==> config.mk <==
export PLATFORM = asap7
export DESIGN_NAME = serial_add32_ctrl
export DESIGN_NICKNAME = d
export VERILOG_FILES = /design/src/rtl/serial_add32_ctrl.sv
export SDC_FILE = /design/constraint.sdc
export NUM_CORES = 1
export LEC_CHECK = 0
export BUFFER_PORTS_ARGS = -buffer_cell BUFx2_ASAP7_75t_R
export CORE_MARGIN = 1
export CORE_UTILIZATION = 30
export CORNER = TC
export DETAILED_ROUTE_END_ITERATION = 16
export SLEW_MARGIN = 30
export SYNTH_ARGS = -nofsm -noshare
export SYNTH_HDL_FRONTEND = slang
export SYNTH_SLANG_ARGS = --single-unit
==> constraint.sdc <==
# times in ps, capacitances in fF
create_clock -name clk -period 790 [get_ports clk]
set_input_delay 118.5 -clock clk [delete_from_list [all_inputs] [get_ports clk]]
set_output_delay 118.5 -clock clk [all_outputs]
set_load 0.5 [all_outputs]
==> src/rtl/serial_add32_ctrl.sv <==
// serial_add32_ctrl: 32-bit add/subtract computed one byte per clock
// through a single shared 8-bit ripple-carry slice.

module serial_add32_slice (
    input  logic       cin,
    input  logic [7:0] a8,
    input  logic [7:0] b8,
    output logic [7:0] s8,
    output logic       cout,
    output logic       overflow
);
    logic [8:0] w_c;

    // NOTE: every bit of s8 and w_c is assigned on every pass, so no latch is inferred.
    always_comb begin
        w_c[0] = cin;
        s8     = 8'h00;
        for (int i = 0; i < 8; i++) begin
            s8[i]    = a8[i] ^ b8[i] ^ w_c[i];
            w_c[i+1] = (a8[i] & b8[i]) | (w_c[i] & (a8[i] ^ b8[i]));
        end
    end

    assign cout     = w_c[8];
    assign overflow = w_c[8] ^ w_c[7];
endmodule

module serial_add32_ctrl (
    input  logic        clk,
    input  logic        rst,
    input  logic        start,
    input  logic        sub,
    input  logic [31:0] a,
    input  logic [31:0] b,
    output logic        busy,
    output logic        done,
    output logic [31:0] s,
    output logic        cout,
    output logic        overflow,
    output logic        zero
);
    localparam logic [1:0] ST_IDLE = 2'd0;
    localparam logic [1:0] ST_RUN  = 2'd1;
    localparam logic [1:0] ST_DONE = 2'd2;

    logic [1:0]  r_state;
    logic [1:0]  r_idx;
    logic        r_carry;
    logic        r_sub;
    logic [31:0] r_a;
    logic [31:0] r_b;
    logic [31:0] r_s;
    logic        r_cout;
    logic        r_ovf;
    logic        r_zero;

    logic [7:0]  w_a8;
    logic [7:0]  w_b8;
    logic [7:0]  w_s8;
    logic        w_cout;
    logic        w_ovf;
    logic [31:0] w_s_full;

    // Subtraction is a + ~b + 1: the byte of b is inverted and the carry seeded with sub.
    always_comb begin
        w_a8     = r_a[8*r_idx +: 8];
        w_b8     = r_b[8*r_idx +: 8] ^ {8{r_sub}};
        w_s_full = {w_s8, r_s[23:0]};
    end

    serial_add32_slice u_slice (
        .cin      (r_carry),
        .a8       (w_a8),
        .b8       (w_b8),
        .s8       (w_s8),
        .cout     (w_cout),
        .overflow (w_ovf)
    );

    // NOTE: sequential state uses non-blocking assignments so every register samples pre-edge values.
    always_ff @(posedge clk) begin
        if (rst) begin
            r_state <= ST_IDLE;
            r_idx   <= 2'd0;
            r_carry <= 1'b0;
            r_sub   <= 1'b0;
            r_a     <= 32'h0;
            r_b     <= 32'h0;
            r_s     <= 32'h0;
            r_cout  <= 1'b0;
            r_ovf   <= 1'b0;
            r_zero  <= 1'b0;
        end else begin
            case (r_state)
                ST_IDLE: begin
                    if (start) begin
                        r_a     <= a;
                        r_b     <= b;
                        r_sub   <= sub;
                        r_idx   <= 2'd0;
                        r_carry <= sub;
                        r_state <= ST_RUN;
                    end
                end
                ST_RUN: begin
                    r_s[8*r_idx +: 8] <= w_s8;
                    r_carry           <= w_cout;
                    r_idx             <= r_idx + 2'd1;
                    if (r_idx == 2'd3) begin
                        r_cout  <= w_cout;
                        r_ovf   <= w_ovf;
                        r_zero  <= (w_s_full == 32'h0);
                        r_state <= ST_DONE;
                    end
                end
                ST_DONE: r_state <= ST_IDLE;
                default: r_state <= ST_IDLE;
            endcase
        end
    end

    assign busy     = (r_state == ST_RUN);
    assign done     = (r_state == ST_DONE);
    assign s        = r_s;
    assign cout     = r_cout;
    assign overflow = r_ovf;
    assign zero     = r_zero;
endmodule
-- Yosys cells after proc, flatten, opt, wreduce, memory -nomap -nowiden
Index checks and enable logic that the tools add are counted.
- output and inout port bits: 37
- bits in registers: 105
- bits of input ports: 68
- logic and storage cells: 78
- bitwise operators: 42
- multiplexer cells: 8
- shift-type cells: 4
- add/sub/neg operators: 2
- equality and inequality tests: 5
- reductions and logical operators: 7
- operator list (kind ; number):
    $shiftx 32x6->8 ; 2
    $neg 5->34 ; 1
    $shift 8x34->32 const A ; 1
    $shiftx 8x34->32 ; 1
    $bwmux 32 ; 1
    $logic_not 32->1 ; 1
    $xor 1x1->1 ; 17
    $and 1x1->1 ; 16
    $or 1x1->1 ; 8
    $pmux 2 s2 ; 2
    $reduce_and 2->1 ; 4
    $xor 8x8->8 ; 1
    $mux 2 ; 3
    $eq 2x2->1 const B ; 2
    $add 2x1->2 const B ; 1
    $eq 2x1->1 const B ; 1
    $logic_not 2->1 ; 1
    $ne 2x1->1 const B ; 1
    $ne 2x2->1 const B ; 1
    $pmux 1 s2 ; 1
    $reduce_bool 2->1 ; 1
    $mux 1 ; 1

-- Depth between registers and ports, before layout
Gate-level depths: netlist of the first run.
- depth in word-level cells: 20
- gate-level depth with buffers: 19
- depth with buffers taken out: 18

-- Cells and area by module
A second synthesis of the first run with hierarchy kept.
- cells, all modules: 557
- area, all modules: 73.410 um^2
- by module, submodules not included (module ; cells an instance ; area an instance (um^2) ; instances ; seq. area each (um^2)):
    serial_add32_ctrl ; 530 ; 70.713 ; 1 ; 30.618
    serial_add32_slice ; 27 ; 2.697 ; 1 ; 0.000

-- Worst setup path before layout of the first run
Ideal clock, no wire load.
- kind: reg-to-reg
- start: register r_idx[1]
- end: register r_zero (netlist: zero)
- setup slack: 152.8 ps
- library setup time: 20.4 ps
- path buffers: 1
- period minus slack after synthesis: 637.2 ps
- arrival time: 616.8 ps
- cell stages (with the launch flop): 20
- required time: 769.6 ps
- path through: DFFHQNx1 -> BUFx6f -> NAND2x1 -> OA211x2 -> AO21x1 -> XOR2x2 -> FAx1 -> INVx1 -> FAx1 -> FAx1 -> FAx1 -> FAx1 -> INVx1 -> FAx1 -> INVx1 -> FAx1 -> FAx1 -> INVx1 -> AND5x1 -> AO32x1
- cells in the longest elaborated chain, start to end: 19
- elaborated cells between the ends (all ways): 43
- classes of those cells: eq/ne: 1; shift: 2; bitwise: 38; reduce/logical: 2
- RTL lines (item ; line ; source):
    from (decl) ; 47 ; logic [1:0] r_idx;
    from (signal assigned) ; 108 ; r_idx <= r_idx + 2'd1;
    $shiftx 32x6->8 ; 67 ; w_b8 = r_b[8*r_idx +: 8] ^ {8{r_sub}};
    $xor 8x8->8 ; 67 ;
    $xor 1x1->1 ; 19, 20 ;
    $and 1x1->1 ; 20 ; w_c[i+1] = (a8[i] & b8[i]) | (w_c[i] & (a8[i] ^ b8[i]));
    $or 1x1->1 ; 20 ;
    $and 1x1->1 ; 20 ;
    $or 1x1->1 ; 20 ;
    $and 1x1->1 ; 20 ;
    [... 3 more ...] ; - ;
    $and 1x1->1 ; 20 ;
    $or 1x1->1 ; 20 ;
    $and 1x1->1 ; 20 ;
    $or 1x1->1 ; 20 ;
    $and 1x1->1 ; 20 ;
    $or 1x1->1 ; 20 ;
    $xor 1x1->1 ; 19 ; s8[i] = a8[i] ^ b8[i] ^ w_c[i];
    $logic_not 32->1 ; 112 ; r_zero <= (w_s_full == 32'h0);
    to (signal assigned) ; 112 ;
    to (decl) ; 55 ; logic r_zero;
Parallel ways exist; a longest one is shown, timed or not.
A chain may end at the register's enable or synchronous reset.

-- Worst setup path after layout of the first run
Ends and elaborated chain as after synthesis.

==> results of run 1 <==
[path summary, 6_finish.rpt]
path / from / endpoint / slack [ps] / cells past startpoint
setup / recovery: r_idx[1] / zero / 110 / 19
hold / removal: rst / r_state[0] / 69 / 2
setup reg to reg: r_idx[1] / zero / 110 / 19
hold reg to reg: r_state[0] / r_carry / 72 / 1
[cell usage in the layout, fill, tap and decap left out, drive strengths merged]
cell	count
OR4	4
OR3	1
AO32	1
OR2	16
AND3	3
XNOR2	5
INV	65
AOI21	2
DFFHQN	105
OAI21	13
AO21	21
BUF	126
AND4	5
FA	8
AO221	1
XOR2	4
OA211	112
AND2	11
NOR2	4
AND5	3
NAND2	112
OA21	7
[per-layer routing]
metal  up-vias  wire length, µm  track usage, %
M4          63              132            2.40
M5           0               73            2.66
M1        1978                -               -
M6           0                0               0
M3         216              692            10.8
M7           -                0               0
M2        2684              667            14.7
[state kept, by name, summed over array words and instances (netlist names)]
register / flops
r_a: 32
r_b: 32
s: 32
r_idx: 2
r_state: 2
cout: 1
overflow: 1
r_carry: 1
r_sub: 1
zero: 1
[area by class of cell]
type / count / area [µm²] / share of cell area (%)
clock buffer: 14 / 1.50 / 1.84
clock inverter: 1 / 0.102 / 0.125
inverter: 64 / 2.86 / 3.50
multi-input combinational: 333 / 34.9 / 42.7
sequential: 105 / 30.6 / 37.5
tap: 114 / 3.32 / 4.07
timing repair buffer: 112 / 8.34 / 10.2
[report_power, final]
part	switching, µW	internal [µW]	leakage (µW)
logic	42.8	41.4	0.0456
clock network	50.4	33.8	0.00192
registers	10.1	171	0.0236
[cells by family (layout without fill, tap and decap cells)]
kind of cell    after synthesis  after routing  synth area share, %
compound gates              157            157                 24.2
xor+xnor                      9              9                 1.98
fa+ha+maj                     8              8                 2.24
buf+inv                     110            191                 10.1
flops                       105            105                 42.0
simple gates                159            159                 19.5
[stage by stage]
| step | hold slack, ps | area [µm²] |
|---|---|---|
| 2_1_floorplan | 66.5 | 72.9 |
| 3_3_place_gp | 71.9 | 80.1 |
| 3_5_place_dp | 71.6 | 80.1 |
| 4_1_cts | 67.0 | 81.7 |
| 5_1_grt | 66.2 | 81.7 |
| 6_report | 69.2 | 81.7 |
[worst max-delay path: stages (launching register included)]
cell and delay, ps:
DFFHQNx2 66, BUFx3 45, NAND2x1 14, OA211x2 36, AO21x1 24, XOR2x2 36
FAx1 17, INVx1 17, FAx1 24, FAx1 35, FAx1 32, FAx1 30
INVx1 20, FAx1 25, INVx1 19, FAx1 42, FAx1 100, INVx1 20
AND5x1 40, AO32x1 24
==> impl_metrics.py, run 1 <==
metrics = {
    "status": {
        "status": "finished clean",
    },
    "logic_synthesis": {
        "synth_nets": 624,
        "async_flop_share_pct": 0,
        "ys_seq_area_share_pct": 42.0,
        "synthCells": 548,
        "synth_top_cell_area_share_pct": 42.0,
        "synth_cell_types": 28,
        "synth_area_leaders": "DFFHQNx1 42%, OA211x2 18%, NAND2x1 13%, INVx1 3.7%, AO21x1 2.5%",
        "synth_ff_type": "DFFHQNx1",
        "synth_common_cells": "112 x NAND2x1, 112 x OA211x2, 105 x DFFHQNx1",
        "synth_top_cell_by_area": "DFFHQNx1",
        "synthesis.area_per_instance_um2": 0.133,
        "synth_seq_cells": 105,
        "netlist_area_um2": 72.9,
        "synth_warnings": 1,
    },
    "die": {
        "pin_count": 105,
        "core-area_um2": 239,
        "die_height_um": 17.6,
        "initial_core_util_pct": 30.4,
        "die_w_um": 17.6,
        "die_area_um2": 309,
        "rows": 57,
    },
    "timing": {
        "rsz0062_at_grt": "no",
        "hold_violations": 0,
        "timing.final.ws_setup_ps": 110,
        "relSlewSlack_pct": 26.1,
        "setup_tns_ps": 0,
        "drv_slew": 0,
        "fin_crit_sh_pct": 86.1,
        "fin_crit_ps": 680,
        "fmax_mhz": 1470,
        "worst_pin_slew_ps": 237,
        "setup_viol": 0,
        "skew_ps": 5.15,
    },
    "cts": {
        "root_buffer": "BUFx4",
        "clock_path_buffers": 2,
        "cts_tree": "done",
        "clkTransAtPathRegs_ps": 30,
        "insertion_delay_ps": 67,
        "postCtsSetupBuffers": 0,
        "postCtsResizedCells": 0,
        "cts_hold_buf": 0,
        "cts_buffers": 9,
        "clock-sinks": 105,
        "h-tree-depth": 3,
    },
    "critical_path": {
        "cp_max_fo": 26,
        "worstPathArrival_ps": 736,
        "worstSetupPathType": "register to register",
        "cp-end-kind": "register",
        "worstPathRequired_ps": 846,
        "cp-start-kind": "register",
    },
    "worst_hold_path": {
        "min_path_type": "primary input to register",
    },
    "final_layout": {
        "num_antenna_cells": 0,
        "nets": 701,
        "post-route-util_pct": 34.1,
        "fin_cells": 743,
        "fill_cells": 1188,
        "synthToLayoutAreaGrowth_pct": 12.1,
        "drive_gt1_share_pct": 45.9,
    },
    "grt": {
        "grt_use_total_pct": 6.16,
        "overflow": 0,
        "grt_pass1_vias": 4478,
        "grt_pass1_wl_mm": 2.36,
        "grt_start_max_net_pins": 95,
    },
    "power_and_ir_drop": {
        "vdd_drop_max_mv": 1.04,
        "power_density_nw_per_um2": 4280,
        "p_total_uw": 349,
        "p_leak_uw": 0.0711,
    },
    "route": {
        "drt_iter0_drc": 224,
        "drtPass1Iterations": 4,
        "vias": 4941,
        "drcViolationCount": 0,
        "via_per_inst": 6.65,
        "wl_per_cell_um": 2.11,
        "drt_wl_total_mm": 1.57,
        "ant_nets": 0,
    },
    "place": {
        "place_ws_ps": 108,
        "io_buffers": 104,
        "dp.cells": 728,
        "place_congestion": 0.522,
        "hpwl_mm": 1.15,
    },
    "flow_run": {
        "maxCapViolations": 0,
    },
}
(Power assumes the default switching activity.)
==> run 2: changes to the inputs <==
CORE_MARGIN = 2   (was 1)
SYNTH_HIERARCHICAL = 1   (was default)
SYNTH_MINIMUM_KEEP_SIZE = 0   (was default)
==> run 2 against run 1 <==
  * Fmax down 1.7%
  * Die area up 25%
  * Clock skew increased by 1.2 ps
  * Clock power grew 21%
  * Register-to-register slack lost 12 ps
  * Clock-buffer cell count shrank 4
  * Synthesized area is 0.74% higher
  * Highest routed layer unchanged
  * Flip-flop and latch count did not move
  * Final cell count is 1.1% higher
==> impl_metrics.py, run 2 <==
metrics = {
    "cts": {
        "postCtsResizedCells": 0,
        "cts_tree": "done",
        "root_buffer": "BUFx4",
        "cts_buffers": 9,
        "postCtsSetupBuffers": 0,
        "cts_hold_buf": 0,
        "insertion_delay_ps": 70,
        "clock_path_buffers": 2,
        "clock-sinks": 105,
        "clkTransAtPathRegs_ps": 35,
        "h-tree-depth": 3,
    },
    "logic_synthesis": {
        "synthCells": 557,
        "synth_cell_types": 30,
        "synth_top_cell_area_share_pct": 41.7,
        "synth_warnings": 33,
        "synth_nets": 633,
        "netlist_area_um2": 73.4,
        "async_flop_share_pct": 0,
        "ys_seq_area_share_pct": 41.7,
        "synthesis.area_per_instance_um2": 0.132,
        "synth_ff_type": "DFFHQNx1",
        "synth_seq_cells": 105,
        "synth_common_cells": "116 x NAND2x1, 116 x OA211x2, 105 x DFFHQNx1",
        "synth_area_leaders": "DFFHQNx1 42%, OA211x2 18%, NAND2x1 14%, INVx1 4.2%, BUFx2 3.0%",
        "synth_top_cell_by_area": "DFFHQNx1",
    },
    "final_layout": {
        "fin_cells": 751,
        "drive_gt1_share_pct": 44.3,
        "nets": 708,
        "num_antenna_cells": 0,
        "synthToLayoutAreaGrowth_pct": 13.8,
        "mostFrequentLayoutCells": "116 x NAND2x1, 116 x OA211x2, 104 x DFFHQNx1, 104 x BUFx2, 69 x INVx1",
    },
    "critical_path": {
        "worstPathRequired_ps": 847,
        "cp-end-kind": "register",
        "cp-start-kind": "register",
        "worstPathArrival_ps": 749,
        "reg2reg_depth": 22,
        "timing.rr.end": "zero",
        "worstSetupPathType": "register to register",
        "rrSetupSlack_ps": 98,
        "r2r_start": "r_idx[0]",
        "cp_max_fo": 27,
    },
    "place": {
        "io_buffers": 104,
        "hpwl_mm": 1.25,
        "place_ws_ps": 98.5,
        "place_congestion": 0.538,
        "dp.cells": 733,
    },
    "timing": {
        "skew_ps": 6.39,
        "fin_crit_sh_pct": 87.6,
        "worst_pin_slew_ps": 185,
        "rsz0062_at_grt": "no",
        "relSlewSlack_pct": 42.3,
        "setup_tns_ps": 0,
        "hold_violations": 0,
        "timing.final.ws_setup_ps": 97.9,
        "fin_crit_ps": 692,
        "setup_viol": 0,
        "drv_slew": 0,
        "fmax_mhz": 1440,
    },
    "worst_hold_path": {
        "min_path_cells": 2,
        "holdPathEnd": "r_state[0]",
        "min_path_type": "primary input to register",
        "min-delay-start": "rst",
    },
    "route": {
        "drcViolationCount": 0,
        "wl_m3_um": 708,
        "ant_nets": 0,
        "drtPass1Iterations": 4,
        "routedLengthm2_um": 704,
        "drt_wl_total_mm": 1.68,
        "via_per_inst": 6.66,
        "vias": 4998,
        "drt_iter0_drc": 158,
        "wl_per_cell_um": 2.24,
        "wl_m4_um": 165,
    },
    "grt": {
        "grt_pass1_vias": 4492,
        "grt_start_max_net_pins": 83,
        "grt_use_total_pct": 5.17,
        "grt_pass1_wl_mm": 2.50,
        "overflow": 0,
    },
    "die": {
        "core-area_um2": 239,
        "pin_count": 105,
        "rows": 57,
        "die_w_um": 19.6,
        "die_height_um": 19.6,
        "die_area_um2": 386,
        "initial_core_util_pct": 30.7,
    },
    "power_and_ir_drop": {
        "power_density_nw_per_um2": 4430,
        "p_leak_uw": 0.0726,
        "vdd_drop_max_mv": 1.31,
        "p_total_uw": 370,
    },
    "flow_run": {
        "maxCapViolations": 0,
    },
    "status": {
        "status": "finished clean",
    },
}
## run 2: cell types whose count changed after synthesis, moves of 5 or more
cell	before	now
BUFx3	17	9
AND2x2	11	4
OA21x2	7	2
BUFx2	23	30
INVx1	61	70
OAI21x1	13	18
## run 2: worst max-delay path by stage
| stage | end | start | slack, ps | depth (start not counted) |
|---|---|---|---|---|
| 6_report | zero | r_idx[0] | 98 | 22 |
| 5_1_grt | zero | r_idx[0] | 62 | 22 |
| 4_1_cts | zero | r_idx[0] | 97 | 22 |
| 3_5_place_dp | zero | r_idx[0] | 99 | 22 |
| 3_3_place_gp | zero | r_idx[0] | 108 | 22 |
| 2_1_floorplan | zero | r_idx[0] | 126 | 22 |
## run 2: cells by family (layout without fill, tap and decap cells)
group	count (synthesis)	in the layout	share of synthesized area (%)
AO/OA/AOI/OAI	157	157	24.3
flip-flops	105	105	41.7
XOR/XNOR	8	8	1.75
AND/OR/NAND/NOR	157	157	19.2
adder cells (fa/ha/maj)	8	8	2.22
buffers and inverters	122	202	10.8
## run 2: metrics by stage
step | area (µm²) | hold slack, ps | utilization [%]
3_3_place_gp | 80.4 | 71.9 | 33.6
2_1_floorplan | 73.4 | 68.4 | -
4_1_cts | 83.0 | 60.7 | 34.7
5_1_grt | 83.5 | 60.2 | 34.9
3_5_place_dp | 80.4 | 71.8 | 33.6
6_report | 83.5 | 64.5 | 34.9
## run 2: final cells by class
cell class                 instances  area (µm²)
tap                              114        3.32
clock inverter                     6        1.34
timing repair buffer             112        8.69
clock buffer                      10        1.36
fill                            1182         156
multi-input combinational        330        34.8
sequential                       105        30.6
inverter                          74        3.34
## run 2: worst max-delay path, cell delays in order, from the launching register on
cell and delay, ps:
DFFHQNx2 114, INVx4 48, OAI21x1 21, AO21x1 24, XNOR2x2 37, FAx1 21
INVx1 17, FAx1 23, INVx1 17, FAx1 23, INVx1 17, FAx1 23
INVx1 17, FAx1 22, INVx1 17, FAx1 30, FAx1 34, INVx2 18
FAx1 41, BUFx3 26, OR5x1 46, NOR3x1 15, AO32x1 25
## run 2: power by group
part           internal [µW]  switching [µW]
clock                   39.7            62.7
combinational           42.1            44.3
sequential               170            11.0
total                    252             118
## run 2: metal layers
layer / share of wire (%) / track usage (%)
M7: 0 / 0
M6: 0 / 0
M5: 6.1 / 2.09
M4: 9.8 / 2.52
M3: 42 / 8.76
M2: 42 / 12.2
